**config.mk**
```make
export PLATFORM = asap7
export DESIGN_NAME = sort_loader
export DESIGN_NICKNAME = d
export VERILOG_FILES = /design/src/rtl/sort_loader.sv
export SDC_FILE = /design/constraint.sdc
export NUM_CORES = 1
export LEC_CHECK = 0
export BUFFER_PORTS_ARGS = -buffer_cell BUFx2_ASAP7_75t_R
export CAP_MARGIN = 0
export CELL_PAD_IN_SITES_DETAIL_PLACEMENT = 0
export CELL_PAD_IN_SITES_GLOBAL_PLACEMENT = 1
export CORE_UTILIZATION = 45
export CORNER = BC
export DETAILED_ROUTE_END_ITERATION = 10
export PLACE_DENSITY_LB_ADDON = 0.1
export SYNTH_ARGS = -nofsm -noshare
export SYNTH_HDL_FRONTEND = slang
export SYNTH_SLANG_ARGS = --single-unit
```
**constraint.sdc**
```tcl
# times in ps, capacitances in fF
create_clock -name clk -period 3460 [get_ports clk]
set_input_delay 346 -clock clk [delete_from_list [all_inputs] [get_ports clk]]
set_output_delay 346 -clock clk [all_outputs]
set_load 5 [all_outputs]
```
**src/rtl/sort_loader.sv**
```systemverilog
// Serial-to-block loader for the 8-input bitonic sorter.
// Two ping-pong banks: one fills while the other waits for the sorter.
module sort_loader #(
  parameter int DATA_W = 32
) (
  input  logic              clk,
  input  logic              reset,
  input  logic [DATA_W-1:0] in_data,
  input  logic              in_valid,
  input  logic              in_last,
  input  logic              in_dir,
  output logic              in_ready,
  output logic [DATA_W-1:0] w1,
  output logic [DATA_W-1:0] w2,
  output logic [DATA_W-1:0] w3,
  output logic [DATA_W-1:0] w4,
  output logic [DATA_W-1:0] w5,
  output logic [DATA_W-1:0] w6,
  output logic [DATA_W-1:0] w7,
  output logic [DATA_W-1:0] w8,
  output logic              blk_dir,
  output logic [3:0]        blk_count,
  output logic              blk_valid,
  input  logic              blk_ready
);

  logic [DATA_W-1:0] mem_q [2][8];
  logic [DATA_W-1:0] mem_d [2][8];
  logic [1:0]        dir_q, dir_d;
  logic [1:0]        full_q, full_d;
  logic [3:0]        cnt_q [2];
  logic [3:0]        cnt_d [2];
  logic              wr_sel_q, wr_sel_d;
  logic              rd_sel_q, rd_sel_d;
  logic [2:0]        idx_q, idx_d;

  logic              accept;
  logic              rel;
  logic              done;
  logic              bank_dir;
  logic [DATA_W-1:0] pad;

  assign in_ready  = !full_q[wr_sel_q];
  assign blk_valid = full_q[rd_sel_q];
  assign blk_dir   = dir_q[rd_sel_q];
  assign blk_count = cnt_q[rd_sel_q];
  assign w1 = mem_q[rd_sel_q][0];
  assign w2 = mem_q[rd_sel_q][1];
  assign w3 = mem_q[rd_sel_q][2];
  assign w4 = mem_q[rd_sel_q][3];
  assign w5 = mem_q[rd_sel_q][4];
  assign w6 = mem_q[rd_sel_q][5];
  assign w7 = mem_q[rd_sel_q][6];
  assign w8 = mem_q[rd_sel_q][7];

  always_comb begin
    mem_d    = mem_q;
    dir_d    = dir_q;
    full_d   = full_q;
    cnt_d    = cnt_q;
    wr_sel_d = wr_sel_q;
    rd_sel_d = rd_sel_q;
    idx_d    = idx_q;
    accept   = in_valid & in_ready;
    rel      = blk_valid & blk_ready;
    done     = (idx_q == 3'd7) | in_last;
    // first word's direction is not yet registered
    bank_dir = (idx_q == 3'd0) ? in_dir : dir_q[wr_sel_q];
    pad      = {DATA_W{bank_dir}};

    if (accept) begin
      mem_d[wr_sel_q][idx_q] = in_data;
      if (idx_q == 3'd0)
        dir_d[wr_sel_q] = in_dir;
      if (done) begin
        full_d[wr_sel_q] = 1'b1;
        cnt_d[wr_sel_q]  = {1'b0, idx_q} + 4'd1;
        for (int i = 1; i < 8; i++)
          if (3'(i) > idx_q)
            mem_d[wr_sel_q][i] = pad;
        idx_d    = 3'd0;
        wr_sel_d = ~wr_sel_q;
      end else begin
        idx_d = idx_q + 3'd1;
      end
    end

    // a release always targets the other bank when both fire
    if (rel) begin
      full_d[rd_sel_q] = 1'b0;
      rd_sel_d         = ~rd_sel_q;
    end
  end

  always_ff @(posedge clk or posedge reset) begin
    if (reset) begin
      for (int b = 0; b < 2; b++) begin
        for (int i = 0; i < 8; i++)
          mem_q[b][i] <= '0;
        cnt_q[b] <= 4'd0;
      end
      dir_q    <= 2'b00;
      full_q   <= 2'b00;
      wr_sel_q <= 1'b0;
      rd_sel_q <= 1'b0;
      idx_q    <= 3'd0;
    end else begin
      mem_q    <= mem_d;
      cnt_q    <= cnt_d;
      dir_q    <= dir_d;
      full_q   <= full_d;
      wr_sel_q <= wr_sel_d;
      rd_sel_q <= rd_sel_d;
      idx_q    <= idx_d;
    end
  end

endmodule

```
==> results.txt, run 1 <==
Synth Flop Type: DFFASRHQNx1
vias per cell: 8.33
sequential fraction of the synthesis area: 0.471
Fin. Hold Viols: 0
synth-to-layout area growth: 10.5%
P per Cell Area: 3200 mW/mm^2
FF-to-FF End: mem_q[453]$_DFFE_PP0P_
asr flop ratio synth: 1.00
mean area per synthesized cell: 0.145 um^2
Inserted Clock Buffers: 29
M4 routed WL: 1640 um
startpoint of the worst hold path: mem_q[94]$_DFFE_PP0P_
top-area cell type share of the netlist area: 0.471
Peak VDD IR: 0.982 mV
total gr overflow: 0
RSZ-0062 raised after global routing: false
Max-slew headroom: 0.0580
routed vias: 31748
gr usage total: 0.133
I/O Buffers: 300
Worst Path Buf+Inv: 3
die width: 32.7 um
cells after synthesis: 2924
worst setup path category: flip-flop to primary output
Initial Util: 0.455
clk root buf: BUFx8
Max Fclk: 1240 MHz
Switch Pwr: 0.650 mW
crit start category: flip-flop
Sum Neg Setup Slack: 0 ps
DR iter-0 viols: 1064
Sw Share: 0.433
# hold bufs at CTS: 0
Worst Reg-to-Reg Cells: 6
HP Class: flip-flop to flip-flop
final setup margin: 2651 ps
flop2flop setup slack: 2985 ps
global-route wire length before repair: 17600 um
Flop pwr share: 0.319
Final Max Slew Viols: 0
DP HPWL: 7730 um
crit-path max cell delay: 57 ps
Critical Path End Type: primary output
combinational power share: 0.561
first-pass iteration count of the detailed router: 5
worst-margin pin slew: 301 ps
Ant. Diodes: 0
Cell Int Power: 0.852 mW
Worst Path Required: 3114 ps
status: finished clean
Ports: 301
WL/cell: 3.23 um
Worst-path clk slew: 16 ps
post-CTS setup buffer count: 0
routed wire length: 12300 um
post-cts resize count: 0
post-synthesis register bit count: 529
DIE AREA: 0.00107 mm^2
CP Max Fanout: 118
most used cell, CP: BUFx6f
largest net degree at the start of global routing: 136
fin crit period: 809 ps
fin nets: 3544
CP delay by family, top: buffers and inverters
final setup vio count: 0
Cell Area, Synth: 425 um^2
CTS tree: built
pre-CTS WS: 2798 ps
Arr. time, crit path: 463 ps
Max Cap Viol: 0
share of layout cells above drive strength 1: 0.268
CTS max path bufs: 3
clock network fraction of design power: 0.119
drc violations: 0
Hold Path End: mem_q[94]$_DFFE_PP0P_
commonest non-fill, non-tap cells in the layout: 529 x DFFASRHQNx1, 529 x TIEHIx1, 478 x OA21x2
dominant cells by area after synthesis: DFFASRHQNx1 47%, OA21x2 11%, NAND2x1 8.4%, AOI22x1 5.5%, AO221x1 5.0%
clock latency on the worst-skew pair: 80 ps
synth unique cells: 42
Rows: 113
antenna-violating nets left: 0
leakage power: 213 nW
cell accounting for the most synthesized area: DFFASRHQNx1
reg2reg start: idx_q[0]$_DFFE_PP0P_
Yosys Warn Count: 1
skew final: 11.2 ps
core area: 936 um^2
WL M3: 6090 um
Critical Path, Cell by Cell: BUFx6f -> BUFx6f -> NAND2x1 -> OA21x2 -> BUFx2
Die Y: 32.7 um
Slowest-stage cell, CP: BUFx6f
clock sinks: 529
WL M2: 4290 um
CTS H-tree depth: 1
crit share post-route: 0.234
vias in the first global route: 27322
Worst Hold Depth: 1
Placer Congestion: 0.571
## layout make-up
class,instances,area (um^2)
fillers,4986,466
flip-flops and latches,529,201
multi-input cells,1697,183
repair buffers,325,24.6
tie cells,529,23.1
inverters,395,17.4
clock buffers,41,11.2
well taps,283,8.25
clock inverters,12,1.49
## power by group through the flow
| stage | clock network, mW | logic (mW) | registers, mW |
|---|---|---|---|
| 5_1_grt | 0.187 | 0.875 | 0.485 |
| 4_1_cts | 0.181 | 0.840 | 0.480 |
| 3_5_place_dp | 0 | 0.836 | 0.485 |
| 6_report | 0.180 | 0.843 | 0.480 |
| 3_3_place_gp | 0 | 0.832 | 0.484 |
| 2_1_floorplan | 0 | 0.687 | 0.479 |
## metal layers
metal  up-vias  GRT usage  share of wire
M3        2656      0.277           0.49
M1       10577          -              -
M7           -    0.00104        0.00089
M6           2          0              0
M4         270     0.0363           0.13
M5           2     0.0179          0.022
M2       18241      0.318           0.35
## worst max-delay path by stage
stage | from | endpoint | slack, ps | depth (start not counted)
finish | rd_sel_q$_DFFE_PP0P_ | w7[23] | 2651 | 5
global route | rd_sel_q$_DFFE_PP0P_ | w7[22] | 2664 | 5
CTS | rd_sel_q$_DFFE_PP0P_ | w7[25] | 2728 | 5
detailed placement | in_last | mem_q[453]$_DFFE_PP0P_ | 2798 | 6
global placement | in_last | mem_q[451]$_DFFE_PP0P_ | 2804 | 6
floorplan | reset | cnt_q[0]$_DFFE_PP0P_ | 2095 | 1
## cell families (layout without fill, tap and decap cells)
| family | count (synthesis) | in the layout | share of synthesized area |
|---|---|---|---|
| compound gates | 1126 | 1126 | 0.310 |
| xor+xnor | 3 | 3 | 0.00113 |
| other cells | 1 | 529 | 0.000103 |
| flops | 529 | 529 | 0.471 |
| buf+inv | 697 | 773 | 0.0975 |
| simple gates | 568 | 568 | 0.120 |
## worst reg2reg max path, stage by stage (launching register included)
cell and delay, ps:
DFFASRHQNx1 111, INVx1 56, AND2x2 41, NAND2x1 94
AO21x1 77, BUFx3 46, AOI22x1 38
## sequential cells by signal, indices dropped and copies added, names as in the netlist
register and flops:
mem_q 512, cnt_q 8, idx_q 3, dir_q 2, full_q 2, rd_sel_q 1
wr_sel_q 1
## cells in the mapped netlist, types with 2 or more instances
library cell and count:
BUFx6f 13, AND3x1 23, OA21x2 478, NOR2x1 6, OAI21x1 67, AOI21x1 42, NOR2x2 4, AO21x1 110
XNOR2x2 2, BUFx2 240, AO221x1 145, NAND2x1 406, AND4x1 3, OA211x2 7, INVx3 2, BUFx4f 10
OR4x1 3, INVx1 393, AND2x2 49, AOI22x1 160, OAI22x1 36, AO22x1 32, NAND2x2 2, OA33x2 2
AO32x1 45, BUFx3 38, AO211x2 2, OR2x2 8, DFFASRHQNx1 529, AND2x4 2, OR3x1 54
## per-stage QoR
step / util / power [mW] / cells / hold WS [ps] / area [um^2]
floorplan: - / 1.17 / 3452 / 37.2 / 448
global placement: 0.488 / 1.32 / 3756 / 38.1 / 457
detailed placement: 0.489 / 1.32 / 3758 / 38.4 / 457
CTS: 0.502 / 1.50 / 3811 / 38.6 / 470
global route: 0.502 / 1.55 / 3811 / 39.2 / 470
finish: 0.502 / 1.50 / 3811 / 38.4 / 470
Note: power is estimated with default switching activity, not from simulation.
==> run 2: changes to the inputs <==
CORE_UTILIZATION = 44   (was 45)
clock period = 670 ps   (was 3460 ps; I/O delays follow)
==> run 2 against run 1 <==
Routed wire length up 1.1%. Total power rose to 5.2 times the previous value. Clock skew down 1.8 ps. Clock-buffer cell count up 8. Non-clock buffer count up 6. The flow now finishes with violations (max-slew violations). Register-to-register slack worse by 2800 ps.
==> results.txt, run 2 (synthesis gave the netlist of run 1 again) <==
Tot Pwr: 7.81 mW (was 1.50 mW)
WL/cell: 3.26 um (was 3.23 um)
global-route wire length before repair: 17900 um (was 17600 um)
Critical Path, Cell by Cell: BUFx24 -> NAND2x1 -> OA21x2 -> BUFx2 (was BUFx6f -> BUFx6f -> NAND2x1 -> OA21x2 -> BUFx2)
CTS max path bufs: 3 (unchanged)
vias per cell: 8.36 (was 8.33)
Layout fillers: 5019 (was 4986)
Initial Util: 0.445 (was 0.455)
total gr overflow: 0 (unchanged)
first-pass iteration count of the detailed router: 5 (unchanged)
crit share post-route: 0.862
worst-margin pin slew: 513 ps (was 301 ps)
final setup vio count: 0 (unchanged)
M2 usage: 0.320 (was 0.318)
clock latency on the worst-skew pair: 80 ps (about the same)
Worst-path clk slew: 13 ps (was 16 ps)
Sum Neg Setup Slack: 0 ps (unchanged)
commonest non-fill, non-tap cells in the layout: 529 x DFFASRHQNx1, 529 x TIEHIx1, 478 x OA21x2 (unchanged)
Worst Path Required: 603 ps (was 3114 ps)
M3 GRT Util: 0.268 (was 0.277)
Ant. Diodes: 0 (unchanged)
Slowest-stage cell, CP: DFFASRHQNx1 (was BUFx6f)
busiest grt layer: M2 (unchanged)
core area: 956 um^2 (was 936 um^2)
clock sinks: 529 (unchanged)
Ports: 301 (unchanged)
crit-path max cell delay: 105 ps (was 57 ps)
Worst Reg-to-Reg Cells: 6 (unchanged)
Peak VDD IR: 5.32 mV (was 0.982 mV)
P per Cell Area: 16600 mW/mm^2 (was 3200 mW/mm^2)
fin nets: 3551 (was 3544)
Inserted Clock Buffers: 30 (was 29)
gr usage total: 0.132 (was 0.133)
Die Y: 33.1 um (was 32.7 um)
Critical Path End Type: primary output (unchanged)
DP HPWL: 7810 um (was 7730 um)
Final Max Slew Viols: 119 (was 0)
synth-to-layout area growth: 10.8% (was 10.5%)
failing checks: max-slew violations
leakage power: 215 nW (was 213 nW)
share of layout cells above drive strength 1: 0.269 (was 0.268)
WL M3: 6090 um (about the same)
Arr. time, crit path: 510 ps (was 463 ps)
Largest regs: mem_q (512), cnt_q (8), idx_q (3) (unchanged)
# hold bufs at CTS: 0 (unchanged)
Largest Register: mem_q (unchanged)
fin crit period: 577 ps
Max Cap Viol: 0 (unchanged)
skew final: 9.42 ps (was 11.2 ps)
DR iter-0 viols: 924 (was 1064)
CTS H-tree depth: 1 (unchanged)
Max-slew headroom: -0.602 (was 0.0580)
Fin. Hold Viols: 0 (unchanged)
routed vias: 31922 (was 31748)
HP Class: input pin to asynchronous set/reset pin (was flip-flop to flip-flop)
M4 usage: 0.0345 (was 0.0363)
drc violations: 0 (unchanged)
I/O Buffers: 300 (unchanged)
M4 routed WL: 1620 um (was 1640 um)
routed wire length: 12500 um (was 12300 um)
crit start category: flip-flop (unchanged)
Worst Path Buf+Inv: 2 (was 3)
DIE AREA: 0.00110 mm^2 (was 0.00107 mm^2)
CP delay by family, top: flip-flops (was buffers and inverters)
Placer Congestion: 0.583 (was 0.571)
RSZ-0062 raised after global routing: false (unchanged)
worst setup path category: flip-flop to primary output (unchanged)
status: finished, violations left (was finished clean)
largest net degree at the start of global routing: 141 (was 136)
die width: 33.1 um (was 32.7 um)
clk root buf: BUFx8 (unchanged)
Max Fclk: 1730 MHz
post-CTS setup buffer count: 0 (unchanged)
max reg flops: 512 (unchanged)
vias in the first global route: 27525 (was 27322)
CTS tree: built (unchanged)
antenna-violating nets left: 0 (unchanged)
Rows: 114 (was 113)
WL M2: 4400 um (was 4290 um)
CP Max Fanout: 140 (was 118)
CP Depth: 4 (was 5)
post-cts resize count: 0 (unchanged)
## run 2: cell count changes in the layout (fill, tap and decap cells not counted), sizes merged
cell     delta
BUF        +14
INV         -6
CKINVDC     -2
## run 2: worst paths after layout
kind	start	endpoint	slack, ps
setup / recovery	rd_sel_q$_DFFE_PP0P_	w3[8]	93
hold / removal	reset	mem_q[364]$_DFFE_PP0P_	1
setup reg to reg	idx_q[0]$_DFFE_PP0P_	mem_q[442]$_DFFE_PP0P_	197
hold reg to reg	mem_q[111]$_DFFE_PP0P_	mem_q[111]$_DFFE_PP0P_	38
max in group asynchronous	reset	mem_q[227]$_DFFE_PP0P_	457
min in group clk	in_dir	dir_q[1]$_DFFE_PP0P_	10
## run 2: area by class of cell
| type | count | area, um^2 | area share |
|---|---|---|---|
| Timing Repair Buffer | 331 | 25.6 | 0.0543 |
| Sequential cell | 529 | 201 | 0.426 |
| Clock buffer | 49 | 12.4 | 0.0264 |
| Clock inverter | 4 | 0.292 | 0.000619 |
| Multi-Input combinational cell | 1697 | 183 | 0.389 |
| Inverter | 395 | 17.4 | 0.0370 |
| Tie cell | 529 | 23.1 | 0.0491 |
| Tap cell | 286 | 8.34 | 0.0177 |
## run 2: metal layers
metal,vias up,share of wire
M3,2616,0.49
M4,289,0.13
M5,0,0.029
M1,10591,-
M7,-,0
M2,18426,0.35
M6,0,0
## run 2: power by group
group	internal, mW	total [mW]	switching, mW
Clock	0.522	0.953	0.431
Sequential	2.05	2.48	0.435
Combinational	1.89	4.37	2.49
## run 2: stage by stage
step | setup WS [ps] | instance area, um^2 | std cells | util | hold slack (ps)
floorplan | 95.7 | 448 | 3452 | - | 37.2
global placement | 215 | 458 | 3765 | 0.479 | 38.2
detailed placement | 207 | 458 | 3767 | 0.480 | 38.5
CTS | 197 | 471 | 3820 | 0.493 | 4.27
global route | 182 | 471 | 3820 | 0.493 | 2.40
finish | 92.5 | 471 | 3820 | 0.493 | 1.12
## run 2: worst register-to-register path, stage by stage, from the launching register on
cell         delay (ps)
DFFASRHQNx1         104
INVx1                56
OA21x2               26
OR5x2                84
AOI21x1             112
BUFx3                58
AOI22x1              18
==> run 3: changes to the inputs <==
CORE_UTILIZATION = 36   (was 44)
==> run 3 against run 2 <==
Core utilization shrank 9.2 points. The flow now finishes without violations. Clock-buffer cell count shrank 2. Largest cell class unchanged. Critical endpoint is now w7[5]. Final cell count grew 0.99%.
==> results.txt, run 3 (synthesis gave the netlist of run 1 again) <==
skew final: 8.10 ps (was 9.42 ps)
CTS H-tree depth: 1 (unchanged)
WL M2: 4850 um (was 4400 um)
WL/cell: 3.32 um (was 3.26 um)
M4 routed WL: 1220 um (was 1620 um)
DP Cell Count: 3799 (was 3767)
Critical Path, Cell by Cell: BUFx6f -> NAND2x1 -> OA21x2 -> BUFx2 (was BUFx24 -> NAND2x1 -> OA21x2 -> BUFx2)
Placer Congestion: 0.566 (was 0.583)
gr usage total: 0.112 (was 0.132)
worst-margin pin slew: 258 ps (was 513 ps)
DP HPWL: 8300 um (was 7810 um)
P per Cell Area: 16500 mW/mm^2 (was 16600 mW/mm^2)
total gr overflow: 0 (unchanged)
RSZ-0062 raised after global routing: false (unchanged)
vias in the first global route: 27560 (was 27525)
Layout fillers: 5883 (was 5019)
Ports: 301 (unchanged)
Inserted Clock Buffers: 30 (unchanged)
clock sinks: 529 (unchanged)
status: finished clean (was finished, violations left)
share of layout cells above drive strength 1: 0.270 (was 0.269)
post-CTS setup buffer count: 0 (unchanged)
clock latency on the worst-skew pair: 80 ps (about the same)
vias per cell: 8.25 (was 8.36)
Initial Util: 0.361 (was 0.445)
DR iter-0 viols: 936 (was 924)
Largest Register: mem_q (unchanged)
synth-to-layout area growth: 11.1% (was 10.8%)
largest net degree at the start of global routing: 123 (was 141)
Arr. time, crit path: 384 ps (was 510 ps)
CTS max path bufs: 3 (unchanged)
area of the multi-input gates: 183 um^2 (about the same)
fin nets: 3554 (was 3551)
routed vias: 31823 (was 31922)
routed wire length: 12800 um (was 12500 um)
Tot Pwr: 7.82 mW (was 7.81 mW)
register area: 201 um^2 (unchanged)
fin crit period: 451 ps (was 577 ps)
fin util: 0.401 (was 0.493)
Worst-path clk slew: 15 ps (was 13 ps)
final setup vio count: 0 (unchanged)
drc violations: 0 (unchanged)
DIE AREA: 0.00132 mm^2 (was 0.00110 mm^2)
Max Fclk: 2220 MHz (was 1730 MHz)
first-pass iteration count of the detailed router: 4 (was 5)
Sum Neg Setup Slack: 0 ps (unchanged)
WL M3: 6450 um (was 6090 um)
Die Y: 36.4 um (was 33.1 um)
max reg flops: 512 (unchanged)
Fin. Hold Viols: 0 (unchanged)
CP Max Fanout: 81 (was 140)
leakage power: 215 nW (about the same)
commonest non-fill, non-tap cells in the layout: 529 x DFFASRHQNx1, 529 x TIEHIx1, 478 x OA21x2 (unchanged)
Largest regs: mem_q (512), cnt_q (8), idx_q (3) (unchanged)
Post-Layout Cell Count: 3858 (was 3820)
I/O Buffers: 300 (unchanged)
Max Cap Viol: 0 (unchanged)
Final Max Slew Viols: 0 (was 119)
CTS tree: built (unchanged)
crit-path max cell delay: 106 ps (was 105 ps)
Rows: 127 (was 114)
HP Class: input pin to flip-flop (was input pin to asynchronous set/reset pin)
Worst Path Required: 603 ps (about the same)
crit start category: flip-flop (unchanged)
crit share post-route: 0.673 (was 0.862)
worst setup path category: flip-flop to primary output (unchanged)
global-route wire length before repair: 18100 um (was 17900 um)
die width: 36.4 um (was 33.1 um)
Slowest-stage cell, CP: DFFASRHQNx1 (unchanged)
post-cts resize count: 0 (unchanged)
Ant. Diodes: 0 (unchanged)
antenna-violating nets left: 0 (unchanged)
Peak VDD IR: 3.84 mV (was 5.32 mV)
core area: 0.00118 mm^2 (was 956 um^2)
clk root buf: BUFx8 (unchanged)
Critical Path End Type: primary output (unchanged)
Max-slew headroom: 0.194 (was -0.602)
## run 3: cell types whose count changed in the layout (fill, tap and decap cells not counted), moves of 2 or more
cell / before / now
BUFx6f: 6 / 11
BUFx3: 22 / 18
INVx4: 0 / 2
INVx5: 0 / 2
BUFx12: 5 / 7
## run 3: final timing paths
path / endpoint / slack, ps / cells after the start / startpoint
worst min register to register: mem_q[80]$_DFFE_PP0P_ / 38 / 1 / mem_q[80]$_DFFE_PP0P_
min in group asynchronous: mem_q[53]$_DFFE_PP0P_ / 15 / 4 / reset
max in group asynchronous: mem_q[511]$_DFFE_PP0P_ / 464 / 6 / reset
worst max-delay path: w7[5] / 219 / 4 / rd_sel_q$_DFFE_PP0P_
worst min-delay path: dir_q[1]$_DFFE_PP0P_ / 9 / 2 / in_dir
worst max register to register: mem_q[419]$_DFFE_PP0P_ / 234 / 7 / idx_q[0]$_DFFE_PP0P_
## run 3: per-layer routing
| layer | track usage | vias to the layer above | part of all wire |
|---|---|---|---|
| M1 | - | 10599 | - |
| M2 | 0.272 | 18804 | 0.38 |
| M3 | 0.236 | 2167 | 0.50 |
| M4 | 0.0240 | 253 | 0.095 |
| M5 | 0.0147 | 0 | 0.022 |
| M6 | 0 | 0 | 0 |
| M7 | 0 | - | 0 |
## run 3: report_power, final
part / leakage, nW / internal, mW / switching (mW)
Clock: 12.6 / 0.523 / 0.446
Sequential: 62.4 / 2.05 / 0.432
Combinational: 140 / 1.86 / 2.51
## run 3: repair_timing
item / 4_1_cts / 5_1_grt
endpoints found under the hold margin: 2 / 1
setup endpoints to repair: 0 / 0
hold buffers: 1 / 1
## run 3: per-stage QoR
stage / instance area [um^2] / hold slack (ps) / setup slack (ps)
floorplan: 448 / 37.2 / 95.7
global placement: 459 / 38.1 / 259
detailed placement: 459 / 38.4 / 257
CTS: 472 / 3.31 / 241
global route: 473 / 3.64 / 214
finish: 473 / 8.60 / 219
## run 3: layout make-up
| cell class | count | share of cell area |
|---|---|---|
| clock buffer | 47 | 0.0260 |
| clock inverter | 9 | 0.00157 |
| inverter | 395 | 0.0368 |
| multi-input combinational | 1697 | 0.388 |
| sequential | 529 | 0.424 |
| tap | 318 | 0.0196 |
| tie | 529 | 0.0489 |
| timing repair buffer | 334 | 0.0550 |
## run 3: worst max-delay path: cells and delay by family (launching register included)
family | cells | cell delay (ps)
buf+inv | 2 | 69
flops | 1 | 106
compound gates | 1 | 20
simple gates | 1 | 39
